==> src/rtl/id_pipe.sv <==
// Buffered instruction decoder: splits each accepted word into opcode, memory-op and operand
// fields and queues them in a DEPTH-entry FIFO. Illegal-opcode flagging under ID_ILLEGAL_CHECK_EN.
module id_pipe #(
    parameter int unsigned INSTR_W = 16,
    parameter int unsigned OP_W = 4,
    parameter int unsigned MEM_W = 4,
    parameter int unsigned OPND_W = 8,
    parameter int unsigned DEPTH = 2,
    parameter logic [(2**OP_W)-1:0] LEGAL_MASK = '1
) (
    input  logic                         CLK,
    input  logic                         RST_N,
    input  logic                         ID_CE,
    input  logic                         FLUSH,
    input  logic                         IN_VALID,
    output logic                         IN_READY,
    input  logic [INSTR_W-1:0]           INSTR,
    output logic                         OUT_VALID,
    input  logic                         OUT_READY,
    output logic [OP_W-1:0]              OP_CODE,
    output logic [MEM_W-1:0]             MEM_OP,
    output logic [OPND_W-1:0]            OPERAND,
    output logic [OPND_W/2-1:0]          LEFT_OPERAND,
    output logic [OPND_W/2-1:0]          RIGHT_OPERAND,
    output logic                         ILLEGAL,
    output logic                         ILLEGAL_STICKY,
    output logic [$clog2(DEPTH+1)-1:0]   OCCUPANCY
);

    localparam int unsigned PTR_W = $clog2(DEPTH);
    localparam int unsigned CNT_W = $clog2(DEPTH + 1);

    logic [PTR_W-1:0]  r_wr_ptr;
    logic [PTR_W-1:0]  r_rd_ptr;
    logic [CNT_W-1:0]  r_occ;

    logic [OP_W-1:0]   r_op_mem   [DEPTH];
    logic [MEM_W-1:0]  r_memop_mem[DEPTH];
    logic [OPND_W-1:0] r_opnd_mem [DEPTH];

    logic              w_empty;
    logic              w_push;
    logic              w_pop;
    logic [OP_W-1:0]   w_in_op;
    logic [MEM_W-1:0]  w_in_mem;
    logic [OPND_W-1:0] w_in_opnd;

    assign w_in_op   = INSTR[INSTR_W-1 -: OP_W];
    assign w_in_mem  = INSTR[INSTR_W-OP_W-1 -: MEM_W];
    assign w_in_opnd = INSTR[OPND_W-1:0];

    assign w_empty   = (r_occ == '0);
    // RST_N gating keeps IN_READY low for the whole time reset is held.
    assign IN_READY  = RST_N && ID_CE && !FLUSH && (r_occ < CNT_W'(DEPTH));
    assign OUT_VALID = ID_CE && !w_empty;
    assign w_push    = IN_VALID && IN_READY;
    assign w_pop     = OUT_VALID && OUT_READY && !FLUSH;
    assign OCCUPANCY = r_occ;

    always_ff @(posedge CLK or negedge RST_N) begin
        if (!RST_N) begin
            r_wr_ptr <= '0;
            r_rd_ptr <= '0;
            r_occ    <= '0;
        end else if (ID_CE) begin
            if (FLUSH) begin
                r_wr_ptr <= '0;
                r_rd_ptr <= '0;
                r_occ    <= '0;
            end else begin
                if (w_push) r_wr_ptr <= r_wr_ptr + PTR_W'(1);
                if (w_pop)  r_rd_ptr <= r_rd_ptr + PTR_W'(1);
                case ({w_push, w_pop})
                    2'b10:   r_occ <= r_occ + CNT_W'(1);
                    2'b01:   r_occ <= r_occ - CNT_W'(1);
                    default: r_occ <= r_occ;
                endcase
            end
        end
    end

    // Payload storage needs no reset: the empty-masking below hides stale entries.
    always_ff @(posedge CLK) begin
        if (w_push) begin
            r_op_mem[r_wr_ptr]    <= w_in_op;
            r_memop_mem[r_wr_ptr] <= w_in_mem;
            r_opnd_mem[r_wr_ptr]  <= w_in_opnd;
        end
    end

    always_comb begin
        OP_CODE = '0;
        MEM_OP  = '0;
        OPERAND = '0;
        if (!w_empty) begin
            OP_CODE = r_op_mem[r_rd_ptr];
            MEM_OP  = r_memop_mem[r_rd_ptr];
            OPERAND = r_opnd_mem[r_rd_ptr];
        end
    end

    assign LEFT_OPERAND  = OPERAND[OPND_W-1 -: OPND_W/2];
    assign RIGHT_OPERAND = OPERAND[OPND_W/2-1:0];

`ifdef ID_ILLEGAL_CHECK_EN
    logic r_ill_mem [DEPTH];
    logic r_sticky;
    logic w_in_ill;

    assign w_in_ill = ~LEGAL_MASK[w_in_op];

    always_ff @(posedge CLK) begin
        if (w_push) r_ill_mem[r_wr_ptr] <= w_in_ill;
    end

    always_ff @(posedge CLK or negedge RST_N) begin
        if (!RST_N) begin
            r_sticky <= 1'b0;
        end else if (ID_CE) begin
            if (FLUSH) r_sticky <= 1'b0;
            else if (w_push && w_in_ill) r_sticky <= 1'b1;
        end
    end

    assign ILLEGAL        = !w_empty && r_ill_mem[r_rd_ptr];
    assign ILLEGAL_STICKY = r_sticky;
`else
    logic w_unused_mask;
    assign w_unused_mask  = ^LEGAL_MASK;
    assign ILLEGAL        = 1'b0;
    assign ILLEGAL_STICKY = 1'b0;
`endif

endmodule
==> config.mk <==
export PLATFORM = ihp-sg13g2
export DESIGN_NAME = id_pipe
export DESIGN_NICKNAME = d
export VERILOG_FILES = /design/src/rtl/id_pipe.sv
export SDC_FILE = /design/constraint.sdc
export NUM_CORES = 1
export LEC_CHECK = 0
export ABC_CLOCK_PERIOD_IN_PS = 3200
export BUFFER_PORTS_ARGS = -buffer_cell sg13g2_buf_2
export CORE_AREA = 17 17 90 100
export CTS_BUF_LIST = sg13g2_buf_4
export DETAILED_ROUTE_END_ITERATION = 8
export DIE_AREA = 0 0 107 117
export PLACE_DENSITY = 0.9
export RECOVER_POWER = 100
export SYNTH_ARGS = -nofsm -noshare
export SYNTH_HDL_FRONTEND = slang
export SYNTH_SLANG_ARGS = --single-unit
==> constraint.sdc <==
create_clock -name CLK -period 3.2 [get_ports CLK]
set_clock_uncertainty 0.05 [all_clocks]
set_input_delay 0.16 -clock CLK [delete_from_list [all_inputs] [get_ports CLK]]
set_output_delay 0.16 -clock CLK [all_outputs]
set_load 0.02 [all_outputs]
# Word-level counts from Yosys, hierarchy flattened
# Memories as Yosys holds them, arrays and structs flattened.
# Index checks and enable logic that the tools add are counted.
# op_classes
addsub,4
n_mul,0
div_mod_pow,0
n_lt_le_gt_ge,1
n_eq_ne,2
shift,0
n_mux,11
bitwise,0
reduce_logical,16
# ops
cell,count
$mux W4,2
$mux W8,1
$logic_and A1 B1 Y1,7
$mux W1,6
$reduce_and A2 Y1,3
$pmux W2 S2,1
$reduce_bool A2 Y1,2
$reduce_bool A3 Y1,1
$add A1 B1 Y1 const B,2
$add A2 B1 Y2 const B,1
$eq A2 B1 Y1 const B,1
$eq A2 B2 Y1 const B,1
$logic_not A1 Y1,2
$logic_not A2 Y1,1
$lt A2 B2 Y1 const B,1
$mux W2,1
$sub A2 B1 Y2 const B,1
# totals
ff_bits,4
latch_bits,0
ram_bits,32
mem_bits_ro,0
in_bits,22
n_memories,3
# memory_table
name,words,word_bits,read_ports,rd_clocked_by_memory_dff,wr,line_no,rtl
r_opnd_mem,2,8,1,0,1,39,logic [OPND_W-1:0] r_opnd_mem [DEPTH];
r_memop_mem,2,4,1,0,1,38,logic [MEM_W-1:0] r_memop_mem[DEPTH];
r_op_mem,2,4,1,0,1,37,logic [OP_W-1:0] r_op_mem [DEPTH];

# Depth between registers and ports, before layout
# Gate-level depths: netlist (run 1).
# logic_depth
depth_word,8
ltp_mapped,6
depth_no_buf,4

# Worst setup path before layout (run 1)
# No wires, ideal clock.
# synth_timing
path_kind,reg2out
start,"reg r_occ[1], in the netlist OCCUPANCY[1]"
end,out OPERAND[4]
arrival_ps,956
required_ps,2990
setup_slack_ps,2034
stages_incl_launch_ff,5
path_buffers,2
path_cell_list,dfrbpq_1 nor2_1 buf_1 a21oi_1 buf_1
# synth_between
elab_chain_len,2
# synth_lines
element,line_no,rtl
start: declaration,35,logic [CNT_W-1:0] r_occ;
start signal: assignment,74,2'b10: r_occ <= r_occ + CNT_W'(1);
start signal: assignment,75,2'b01: r_occ <= r_occ - CNT_W'(1);
start signal: assignment,76,default: r_occ <= r_occ;
$logic_not A2 Y1,52,assign w_empty = (r_occ == '0);
$mux W8,95,if (!w_empty) begin
end: declaration,22,"output logic [OPND_W-1:0] OPERAND,"
# Every way passes these cells.

# Worst setup path in the final report (run 1)
# layout_timing
start,"reg r_occ[1], in the netlist OCCUPANCY[1]"
end,mem r_op_mem[0][2]
# layout_between
elab_chain_len,5
# layout_lines
element,line_no,rtl
$lt A2 B2 Y1,54,assign IN_READY = RST_N && ID_CE && !FLUSH && (r_occ < CNT_W'(DEPTH));
$logic_and A1 B1 Y1,54,
$logic_and A1 B1 Y1,56,assign w_push = IN_VALID && IN_READY;
$mux W1,84,if (w_push) begin
$mux W1 (implied by the code),85,r_op_mem[r_wr_ptr] <= w_in_op;
end: declaration,37,
# Every way passes these cells.

==> impl_metrics.sql, run 1 <==
INSERT INTO impl_metrics (metric_group, metric, value, unit) VALUES
('sta', 'final.period_utilization', '51.20', '%'),
('power', 'leakagePower', '134.6', 'nW'),
('drt', 'drt_iter0_markers', '62', ''),
('sta', 'fin_setup_tns', '0', 'ps'),
('sta', 'finalHoldWorstSlack', '88.70', 'ps'),
('power', 'vdd_drop_max', '1.703', 'mV'),
('finish', 'nNetsFinal', '269', ''),
('synth', 'yosys.cell_types.count', '23', ''),
('die', 'chipWidth', '107', 'µm'),
('finish', 'synthToLayoutAreaGrowth', '19.97', '%'),
('clock_network', 'cts_tree', 'built', ''),
('synth', 'synth.yosys.seq_area_share', '54.52', '%'),
('clock_network', 'ctsRootBufferMaster', 'sg13g2_buf_4', ''),
('sta', 'timing.final.ws_setup', '1562', 'ps'),
('placed_design', 'detailedPlacementHpwl', '4330', 'µm'),
('global_route', 'global_route.usage.total', '6.399', '%'),
('drt', 'drt_pre_antenna_iters', '4', ''),
('die', 'die_area', '0.01252', 'mm²'),
('die', 'initial_utilization', '56.23', '%'),
('synth', 'ys_seq_elements', '36', ''),
('finish', 'final_cell_count_no_fill', '249', ''),
('finish', 'antenna_cells_inserted', '0', ''),
('clock_network', 'cts_made_buffers', '9', ''),
('global_route', 'overflow', '0', ''),
('drt', 'num_vias', '1251', ''),
('clock_network', 'clkLatencyLatePin', '220', 'ps'),
('sta', 'setup_viol', '0', ''),
('worst_setup_path', 'critPathArrivalTime', '1690', 'ps'),
('placed_design', 'dp_cells', '236', ''),
('power', 'power', '1.091', 'mW'),
('sta', 'final_max_slew_viol_count', '0', ''),
('sta', 'tightest_slew', '266.9', 'ps'),
('clock_network', 'cts.path.max_buffers', '2', ''),
('global_route', 'antenna_violations_before_repair', '0', ''),
('die', 'std_cell_rows', '21', ''),
('worst_setup_path', 'worst_ep_required_time', '3250', 'ps'),
('run_status', 'status', 'finished, final reports clean', ''),
('placed_design', 'place.gp.congestion', '0.4956', ''),
('placed_design', 'setup_slack_after_placement', '1561', 'ps'),
('global_route', 'grt_pass1_vias', '1362', ''),
('drt', 'drt.antenna.violating_nets', '0', ''),
('die', 'pin_count', '52', ''),
('die', 'nWellTaps', '0', ''),
('finish', 'num-fill-cells', '296', ''),
('clock_network', 'cts.clk_slew.worst_paths', '40', 'ps'),
('worst_setup_path', 'setup.worst_path.end_class', 'register', ''),
('synth', 'yosysWarnings', '1', ''),
('worst_setup_path', 'path_class', 'reg -> reg', ''),
('die', 'core_region_area', '0.005753', 'mm²'),
('finish', 'drive_gt1_share', '12.85', '%'),
('drt', 'detail_route.vias_per_cell', '5.024', ''),
('drt', 'postRouteWirelength', '5390', 'µm'),
('clock_network', 'postCtsSetupRepairBufs', '0', ''),
('clock_network', 'postCtsResizedCells', '0', ''),
('hold_path', 'timing.hold.worst.class', 'in -> reg', ''),
('global_route', 'grt_max_degree', '9', ''),
('sta', 'fanout_violations', '0', ''),
('sta', 'final_hold_viols', '0', ''),
('sta', 'period_needed', '1638', 'ps'),
('sta', 'timing.max_slew.rel_slack', '89.36', '%'),
('worst_setup_path', 'critical_path.max_fanout', '8', ''),
('global_route', 'grt_pass1_wl', '8611', 'µm'),
('worst_setup_path', 'setup.worst_path.start_class', 'register', ''),
('clock_network', 'clock-sinks', '36', ''),
('synth', 'post_synth.cell_area_avg', '19.97', 'µm²'),
('synth', 'post_synth_instance_area', '0.003235', 'mm²'),
('clock_network', 'cts_hold_buffers', '0', ''),
('drt', 'detail_route.wl_per_cell', '21.65', 'µm'),
('power', 'power.density', '281.0', 'mW/mm²'),
('flow_run', 'max_cap_viol_count', '0', ''),
('sta', 'max_clock_freq', '610.4', 'MHz'),
('die', 'vert_die_dim', '117', 'µm'),
('drt', 'detail_route.drc_violations', '0', ''),
('clock_network', 'cts.htree.levels', '3', ''),
('placed_design', 'io_buffer_count', '49', ''),
('sta', 'unrepaired_setup_endpoints_after_global_routing', 'false', ''),
('synth', 'syn-instance-count', '162', '');
-- where the power goes --
group / switching [mW] / internal [mW]
registers: 0.0328 / 0.736
logic: 0.0444 / 0.0675
clock network: 0.103 / 0.107
total: 0.181 / 0.910
-- synth_stat cells, drive strengths merged --
cell     n  area (µm²)
a22oi    1       10.85
and2     1       9.072
nor4     1       10.89
inv      3       16.33
mux2    33       602.4
tielo    1       7.258
nand2   18       134.3
and4     1       16.33
nand2b  16       145.2
nand3    2       18.14
dfrbpq  36        1764
tiehi    1       7.258
a21oi   17       154.2
buf     17       194.1
nor2b    2       25.40
o21ai    3       27.22
nor2     4       29.03
a21o     3       38.10
and3     2       25.40
-- per-layer routing --
layer | vias to the layer above | track usage, % | wire length, µm | share of wire [%]
Metal4 | 0 | 0 | 78 | 1.4
Metal2 | 533 | 17.05 | 3054 | 57
Metal5 | - | 0 | 0 | 0
Metal3 | 12 | 9.286 | 2256 | 42
Metal1 | 706 | - | - | -
-- final cells by class --
cell class | instances | area (µm²) | area share (%)
Clock inverter | 4 | 21.77 | 0.5610
Tie cell | 34 | 246.8 | 6.358
Inverter | 3 | 16.33 | 0.4208
Timing Repair Buffer | 59 | 464.5 | 11.97
Multi-Input combinational cell | 104 | 1237 | 31.88
Sequential cell | 36 | 1764 | 45.44
Clock buffer | 9 | 130.6 | 3.366
-- per-stage QoR --
stage / util (%) / area [µm²]
after global placement: 65.88 / 3790
after floorplan: - / 3467
after global routing: 67.46 / 3881
final: 67.46 / 3881
after detailed placement: 65.88 / 3790
after CTS: 68.53 / 3943
-- critical path, stage by stage (launching register included) --
cell             delay, ps
sg13g2_dfrbpq_1        230
sg13g2_nor2b_2          70
sg13g2_and4_1          220
sg13g2_nor2b_1         280
sg13g2_buf_1           220
sg13g2_buf_1           240
sg13g2_mux2_1          210
-- state kept, by name (all words and copies together) (netlist names) --
register     count
r_rd_ptr         1
r_opnd_mem      16
r_op_mem         8
OCCUPANCY        2
r_memop_mem      8
r_wr_ptr         1
-- layout by cell type, fill, tap and decap left out, types with 4 or more instances in the layout --
cell,n
sg13g2_a21oi_1,17
sg13g2_buf_1,39
sg13g2_buf_2,20
sg13g2_buf_4,9
sg13g2_dfrbpq_1,36
sg13g2_inv_1,7
sg13g2_mux2_1,31
sg13g2_nand2_1,18
sg13g2_nand2b_1,16
sg13g2_nor2_1,4
sg13g2_tiehi,32
-- cells by family (layout without fill, tap and decap cells) --
logic type,count (synthesis),in the layout,synth area share (%)
AOI/OAI and AO/OA,24,24,7.122
buffers and inverters,20,75,6.506
DFF,36,36,54.52
muxes,33,33,18.62
other,2,34,0.4487
and+or+nand+nor,47,47,12.79
-- path summary, 6_finish.rpt --
kind	start	endpoint	slack (ps)	cells after the start
worst max register to register	OCCUPANCY[1]	r_op_mem[0][2]	1560	6
worst min-delay path	INSTR[9]	r_memop_mem[0][1]	90	2
worst min register to register	r_memop_mem[1][1]	r_memop_mem[1][1]	270	1
max in group asynchronous	RST_N	r_wr_ptr	2910	1
worst max-delay path	OCCUPANCY[1]	r_op_mem[0][2]	1560	6
min in group asynchronous	RST_N	OCCUPANCY[0]	160	1
No activity file was read; power rests on OpenSTA's default activity.
==> run 2: changes to the inputs <==
==> config.mk (replaced) <==
export PLATFORM = ihp-sg13g2
export DESIGN_NAME = id_pipe
export DESIGN_NICKNAME = d
export VERILOG_FILES = /design/src/rtl/id_pipe.sv
export SDC_FILE = /design/constraint.sdc
export NUM_CORES = 1
export LEC_CHECK = 0
export ABC_CLOCK_PERIOD_IN_PS = 1700
export BUFFER_PORTS_ARGS = -buffer_cell sg13g2_buf_2
export CORE_AREA = 17 17 92 103
export CTS_BUF_LIST = sg13g2_buf_4
export DETAILED_ROUTE_END_ITERATION = 8
export DIE_AREA = 0 0 109 120
export PLACE_DENSITY = 0.85
export RECOVER_POWER = 100
export SYNTH_ARGS = -nofsm -noshare
export SYNTH_HDL_FRONTEND = slang
export SYNTH_SLANG_ARGS = --single-unit
==> constraint.sdc (replaced) <==
create_clock -name CLK -period 1.7 [get_ports CLK]
set_clock_uncertainty 0.05 [all_clocks]
set_input_delay 0.085 -clock CLK [delete_from_list [all_inputs] [get_ports CLK]]
set_output_delay 0.085 -clock CLK [all_outputs]
set_load 0.02 [all_outputs]
==> run 2 against run 1 <==
Compared with the run above: wire length increased by 2.6%; sequential share of layout area decreased by 2.3 points; cell count increased by 5.2%; critical path type unchanged; largest power group unchanged.
==> impl_metrics.sql, run 2 (synthesized netlist as in run 1, its figures left out) <==
INSERT INTO impl_metrics (metric_group, metric, value, unit) VALUES
('flow_run', 'max_cap_viol_count', '0', ''),
('die', 'nWellTaps', '0', ''),
('worst_setup_path', 'worstPathBufferInverterCount', '1', ''),
('sta', 'final.period_utilization', '85.67', '%'),
('finish', 'top_regs', 'r_opnd_mem: 16 flops, r_memop_mem: 8 flops, r_op_mem: 8 flops', ''),
('clock_network', 'ctsRootBufferMaster', 'sg13g2_buf_4', ''),
('die', 'chipWidth', '109', 'µm'),
('power', 'leakagePower', '152.8', 'nW'),
('clock_network', 'cts.path.max_buffers', '2', ''),
('power', 'vdd_drop_max', '4.269', 'mV'),
('worst_setup_path', 'path_class', 'reg -> reg', ''),
('worst_setup_path', 'worst_ep_required_time', '1750', 'ps'),
('global_route', 'grt_max_degree', '9', ''),
('drt', 'detail_route.wl_per_cell', '21.10', 'µm'),
('clock_network', 'cts_tree', 'built', ''),
('global_route', 'grt_pass1_wl', '8568', 'µm'),
('finish', 'nNetsFinal', '282', ''),
('finish', 'antenna_cells_inserted', '0', ''),
('power', 'power.density', '505.3', 'mW/mm²'),
('worst_setup_path', 'critPathArrivalTime', '1510', 'ps'),
('drt', 'detail_route.drc_violations', '0', ''),
('global_route', 'grt_pass1_vias', '1370', ''),
('worst_setup_path', 'cp_common_cell', 'sg13g2_nor2b_1', ''),
('finish', 'drive_gt1_share', '12.21', '%'),
('drt', 'drt_pre_antenna_iters', '4', ''),
('worst_setup_path', 'critical_path.top_delay_family', 'simple AND/OR/NAND/NOR gates', ''),
('sta', 'max_clock_freq', '686.7', 'MHz'),
('die', 'std_cell_rows', '22', ''),
('worst_setup_path', 'series_of_cell_instances_along_the_critical_path', 'nor2b_1 > and4_1 > nor2b_1 > buf_1 > mux2_1', ''),
('finish', 'num-fill-cells', '314', ''),
('global_route', 'antenna_violations_before_repair', '0', ''),
('clock_network', 'postCtsSetupRepairBufs', '0', ''),
('worst_setup_path', 'critical-path-max-stage-delay', '270', 'ps'),
('die', 'die_area', '0.01308', 'mm²'),
('sta', 'fin_setup_tns', '0', 'ps'),
('sta', 'setup_viol', '0', ''),
('run_status', 'status', 'finished, final reports clean', ''),
('worst_setup_path', 'setup.worst_path.start_class', 'register', ''),
('drt', 'drt_iter0_markers', '36', ''),
('drt', 'num_vias', '1278', ''),
('die', 'pin_count', '52', ''),
('worst_setup_path', 'critical_path.max_fanout', '6', ''),
('placed_design', 'detailedPlacementHpwl', '4454', 'µm'),
('worst_setup_path', 'startpoint', 'OCCUPANCY[1]', ''),
('placed_design', 'place.gp.congestion', '0.5285', ''),
('global_route', 'overflow', '0', ''),
('global_route', 'global_route.usage.total', '6.146', '%'),
('sta', 'period_needed', '1456', 'ps'),
('worst_setup_path', 'slowest_stage', 'sg13g2_nor2b_1', ''),
('hold_path', 'hp-start', 'INSTR[13]', ''),
('die', 'vert_die_dim', '120', 'µm'),
('power', 'power', '2.067', 'mW'),
('hold_path', 'timing.hold.worst.class', 'in -> reg', ''),
('die', 'core_region_area', '0.006187', 'mm²'),
('drt', 'detail_route.vias_per_cell', '4.878', ''),
('sta', 'final_max_slew_viol_count', '0', ''),
('clock_network', 'clock-sinks', '36', ''),
('clock_network', 'cts_hold_buffers', '2', ''),
('finish', 'largest_register_ffs', '16', ''),
('drt', 'postRouteWirelength', '5528', 'µm'),
('finish', 'layout_commonest_cell', 'sg13g2_buf_1', ''),
('finish', 'registers.top_by_ff_count', 'r_opnd_mem', ''),
('worst_setup_path', 'r2r_start', 'OCCUPANCY[1]', ''),
('finish', 'final_cell_mix', '38 x sg13g2_buf_1, 36 x sg13g2_dfrbpq_1, 32 x sg13g2_tiehi', ''),
('sta', 'timing.max_slew.rel_slack', '90.19', '%'),
('sta', 'fanout_violations', '0', ''),
('clock_network', 'clkLatencyLatePin', '220', 'ps'),
('clock_network', 'cts.htree.levels', '3', ''),
('die', 'initial_utilization', '52.29', '%'),
('worst_setup_path', 'setup.worst_path.end_class', 'register', ''),
('drt', 'drt.antenna.violating_nets', '0', ''),
('sta', 'unrepaired_setup_endpoints_after_global_routing', 'false', ''),
('clock_network', 'cts.clk_slew.worst_paths', '40', 'ps'),
('finish', 'synthToLayoutAreaGrowth', '26.47', '%'),
('clock_network', 'cts_made_buffers', '9', ''),
('sta', 'final_hold_viols', '0', ''),
('placed_design', 'io_buffer_count', '49', ''),
('sta', 'tightest_slew', '246.0', 'ps'),
('clock_network', 'postCtsResizedCells', '0', '');
-- run 2: changes by cell type in the layout (fill, tap and decap cells not counted), sizes merged --
cell         change
dlygate4sd3     +13
-- run 2: where the power goes --
group,switching [mW],total (mW),internal (mW)
registers,0.0624,1.45,1.38
logic,0.0830,0.226,0.143
clock network,0.194,0.394,0.201
total,0.339,2.07,1.73
-- run 2: per-stage QoR --
step | cell area, µm² | instances | hold WS, ps | setup WS, ps | utilization [%]
after floorplan | 3467 | 194 | 132.0 | 567.9 | -
after global placement | 3792 | 236 | 232.9 | 414.4 | 61.29
after detailed placement | 3792 | 236 | 233.2 | 364.5 | 61.29
after CTS | 3977 | 251 | 3.356 | 367.1 | 64.28
after global routing | 4091 | 262 | 0.5534 | 151.5 | 66.13
final | 4091 | 262 | 15.06 | 243.7 | 66.13
-- run 2: worst register-to-register path, delay by kind of cell, from the launching register on --
family | cells | stage delay, ps
and+or+nand+nor | 3 | 600
DFF | 1 | 230
muxes | 1 | 210
buffers and inverters | 1 | 250
-- run 2: path summary, 6_finish.rpt --
path	endpoint	slack, ps	depth (start not counted)
worst max-delay path	r_memop_mem[0][1]	240	5
worst min-delay path	r_op_mem[1][1]	20	2
worst max register to register	r_memop_mem[0][1]	240	5
worst min register to register	r_memop_mem[0][0]	270	1
max in group asynchronous	OCCUPANCY[1]	1490	1
min in group asynchronous	r_wr_ptr	80	1
-- run 2: layer usage --
layer | vias to the layer above | wire length (µm) | track usage (%)
Metal3 | 11 | 2333 | 9.367
Metal1 | 731 | - | -
Metal2 | 536 | 3152 | 16.30
Metal4 | 0 | 42 | 0
Metal5 | - | 0 | 0
-- run 2: layout make-up --
type	count	area (µm²)	share of cell area [%]
sequential	36	1764	43.10
multi-input combinational	104	1234	30.16
clock buffer	9	130.6	3.193
timing repair buffer	72	678.6	16.59
clock inverter	4	21.77	0.5322
tie	34	246.8	6.031
inverter	3	16.33	0.3991
==> run 3: changes to the inputs <==
--- a/config.mk
+++ b/config.mk
@@ -13,6 +13,7 @@
 export DIE_AREA = 0 0 109 120
 export PLACE_DENSITY = 0.85
 export RECOVER_POWER = 100
+export REMOVE_ABC_BUFFERS = 1
 export SYNTH_ARGS = -nofsm -noshare
 export SYNTH_HDL_FRONTEND = slang
 export SYNTH_SLANG_ARGS = --single-unit
==> run 3 against run 2 <==
Compared with the run above: non-clock buffer count down 4; clock power down 1%; largest cell class unchanged; setup slack better by 45 ps; register-to-register slack better by 40 ps; wire length up 4.3%; design area down 1.5%; sequential power about the same; sequential cell count unchanged; critical path depth unchanged.
==> impl_metrics.sql, run 3 (synthesized netlist as in run 1, its figures left out) <==
INSERT INTO impl_metrics (metric_group, metric, value, unit) VALUES
('run_status', 'status', 'finished, final reports clean', ''),
('finish', 'registers.top_by_ff_count', 'r_opnd_mem', ''),
('die', 'initial_utilization', '52.29', '%'),
('sta', 'timing.final.ws_setup', '288.6', 'ps'),
('worst_setup_path', 'setup.worst_path.start_class', 'register', ''),
('drt', 'postRouteWirelength', '5768', 'µm'),
('global_route', 'global_route.usage.total', '6.457', '%'),
('power', 'combinationalPowerShare', '10.8', '%'),
('drt', 'drt_iter0_markers', '47', ''),
('finish', 'top_regs', 'r_opnd_mem: 16 flops, r_memop_mem: 8 flops, r_op_mem: 8 flops', ''),
('die', 'core_region_area', '0.006187', 'mm²'),
('clock_network', 'cts_hold_buffers', '0', ''),
('power', 'leakagePower', '154.5', 'nW'),
('global_route', 'antenna_violations_before_repair', '0', ''),
('die', 'vert_die_dim', '120', 'µm'),
('clock_network', 'cts_tree', 'built', ''),
('hold_path', 'timing.hold.worst.class', 'in -> reg', ''),
('clock_network', 'ctsRootBufferMaster', 'sg13g2_buf_4', ''),
('sta', 'fin_setup_tns', '0', 'ps'),
('clock_network', 'postCtsResizedCells', '0', ''),
('power', 'sw_share', '16.49', '%'),
('global_route', 'grt_max_degree', '9', ''),
('worst_setup_path', 'setup.worst_path.end_class', 'register', ''),
('drt', 'detail_route.vias_per_cell', '4.984', ''),
('power', 'switching_power', '0.3404', 'mW'),
('drt', 'drt.antenna.violating_nets', '0', ''),
('clock_network', 'cts.htree.levels', '3', ''),
('die', 'chipWidth', '109', 'µm'),
('power', 'power.share.sequential', '70.3', '%'),
('global_route', 'use_metal4', '0', '%'),
('global_route', 'grt_use_metal3', '10.18', '%'),
('global_route', 'overflow', '0', ''),
('clock_network', 'clock-sinks', '36', ''),
('clock_network', 'cts_made_buffers', '9', ''),
('sta', 'setup_viol', '0', ''),
('die', 'die_area', '0.01308', 'mm²'),
('global_route', 'grt_pass1_vias', '1397', ''),
('finish', 'largest_register_ffs', '16', ''),
('drt', 'detail_route.wl_per_cell', '22.36', 'µm'),
('die', 'nWellTaps', '0', ''),
('sta', 'max_clock_freq', '708.5', 'MHz'),
('finish', 'nNetsFinal', '278', ''),
('sta', 'period_needed', '1411', 'ps'),
('sta', 'timing.max_slew.rel_slack', '87.33', '%'),
('sta', 'fanout_violations', '0', ''),
('hold_path', 'worst_hold_path.num_cells', '2', ''),
('placed_design', 'detailedPlacementHpwl', '4638', 'µm'),
('placed_design', 'io_buffer_count', '49', ''),
('power', 'power.density', '512.2', 'mW/mm²'),
('finish', 'synthToLayoutAreaGrowth', '24.57', '%'),
('worst_setup_path', 'critical_path.max_fanout', '7', ''),
('die', 'std_cell_rows', '22', ''),
('clock_network', 'cts.clk_slew.worst_paths', '40', 'ps'),
('clock_network', 'cts.path.max_buffers', '2', ''),
('placed_design', 'place.gp.congestion', '0.5458', ''),
('global_route', 'metal2_usage', '16.65', '%'),
('drt', 'detail_route.drc_violations', '0', ''),
('global_route', 'globalRoute.busiestLayer', 'Metal2', ''),
('sta', 'final_max_slew_viol_count', '0', ''),
('finish', 'fin_util', '65.13', '%'),
('sta', 'final_hold_viols', '0', ''),
('finish', 'layout_commonest_cell', 'sg13g2_buf_1', ''),
('sta', 'final.period_utilization', '83.03', '%'),
('clock_network', 'clkLatencyLatePin', '210', 'ps'),
('drt', 'num_vias', '1286', ''),
('worst_setup_path', 'critPathArrivalTime', '1460', 'ps'),
('finish', 'drive_gt1_share', '12.79', '%'),
('sta', 'tightest_slew', '317.7', 'ps'),
('clock_network', 'postCtsSetupRepairBufs', '0', ''),
('placed_design', 'setup_slack_after_placement', '365.4', 'ps'),
('power', 'power.share.clock', '18.9', '%'),
('flow_run', 'max_cap_viol_count', '0', ''),
('die', 'pin_count', '52', ''),
('worst_setup_path', 'reg2regPathDepth', '5', ''),
('global_route', 'grt_pass1_wl', '9021', 'µm'),
('finish', 'final_cell_mix', '38 x sg13g2_buf_1, 36 x sg13g2_dfrbpq_1, 32 x sg13g2_tiehi', ''),
('drt', 'drt_pre_antenna_iters', '4', ''),
('power', 'vdd_drop_max', '6.984', 'mV'),
('sta', 'unrepaired_setup_endpoints_after_global_routing', 'false', ''),
('power', 'p_int', '1.724', 'mW'),
('finish', 'antenna_cells_inserted', '0', ''),
('worst_setup_path', 'worst_ep_required_time', '1750', 'ps'),
('worst_setup_path', 'path_class', 'reg -> reg', '');
==> run 3: changes by cell type in the layout (fill, tap and decap cells not counted) <==
cell	change
sg13g2_nor2b_2	+1
sg13g2_dlygate4sd3_1	-4
sg13g2_nor2b_1	-1
==> run 3: power groups by stage <==
stage / combinational, mW / sequential [mW] / clock [mW]
2_1_floorplan: 0.157 / 1.44 / 0
3_3_place_gp: 0.203 / 1.46 / 0
3_5_place_dp: 0.213 / 1.47 / 0
4_1_cts: 0.214 / 1.45 / 0.402
5_1_grt: 0.247 / 1.47 / 0.434
6_report: 0.223 / 1.45 / 0.389
==> run 3: cell type report <==
cell class | instances | area (µm²)
fill | 328 | 2157
sequential | 36 | 1764
multi-input combinational | 104 | 1237
timing repair buffer | 68 | 613.3
tie | 34 | 246.8
clock buffer | 9 | 130.6
clock inverter | 4 | 21.77
inverter | 3 | 16.33
==> run 3: through the flow <==
stage	cell area, µm²	power, mW	hold slack [ps]	cells
global route	4030	2.146	9.470	258
finish	4030	2.064	14.79	258
floorplan	3273	1.597	132.0	177
CTS	3945	2.069	0.8313	249
detailed placement	3792	1.679	235.5	236
global placement	3792	1.660	232.4	236
==> run 3: final timing paths <==
check / startpoint / slack (ps) / end
max: OCCUPANCY[1] / 290 / r_opnd_mem[0][0]
min reg2reg: r_memop_mem[0][1] / 270 / r_memop_mem[0][1]
max reg2reg: OCCUPANCY[1] / 290 / r_opnd_mem[0][0]
max in group asynchronous: RST_N / 1480 / r_wr_ptr
min: INSTR[15] / 10 / r_op_mem[0][3]
min in group asynchronous: RST_N / 100 / OCCUPANCY[0]
==> run 3: worst max-delay path, stage by stage, from the launching register on <==
cell	delay [ps]
sg13g2_dfrbpq_1	220
sg13g2_nor2b_1	100
sg13g2_and4_1	240
sg13g2_nor2b_2	240
sg13g2_buf_1	230
sg13g2_mux2_1	200
==> run 3: per-layer routing <==
layer   up-vias  part of all wire (%)  wire length (µm)
Metal1      727                     -                 -
Metal5        -                     0                 0
Metal4        0                  0.23                13
Metal2      551                    57              3283
Metal3        8                    43              2471
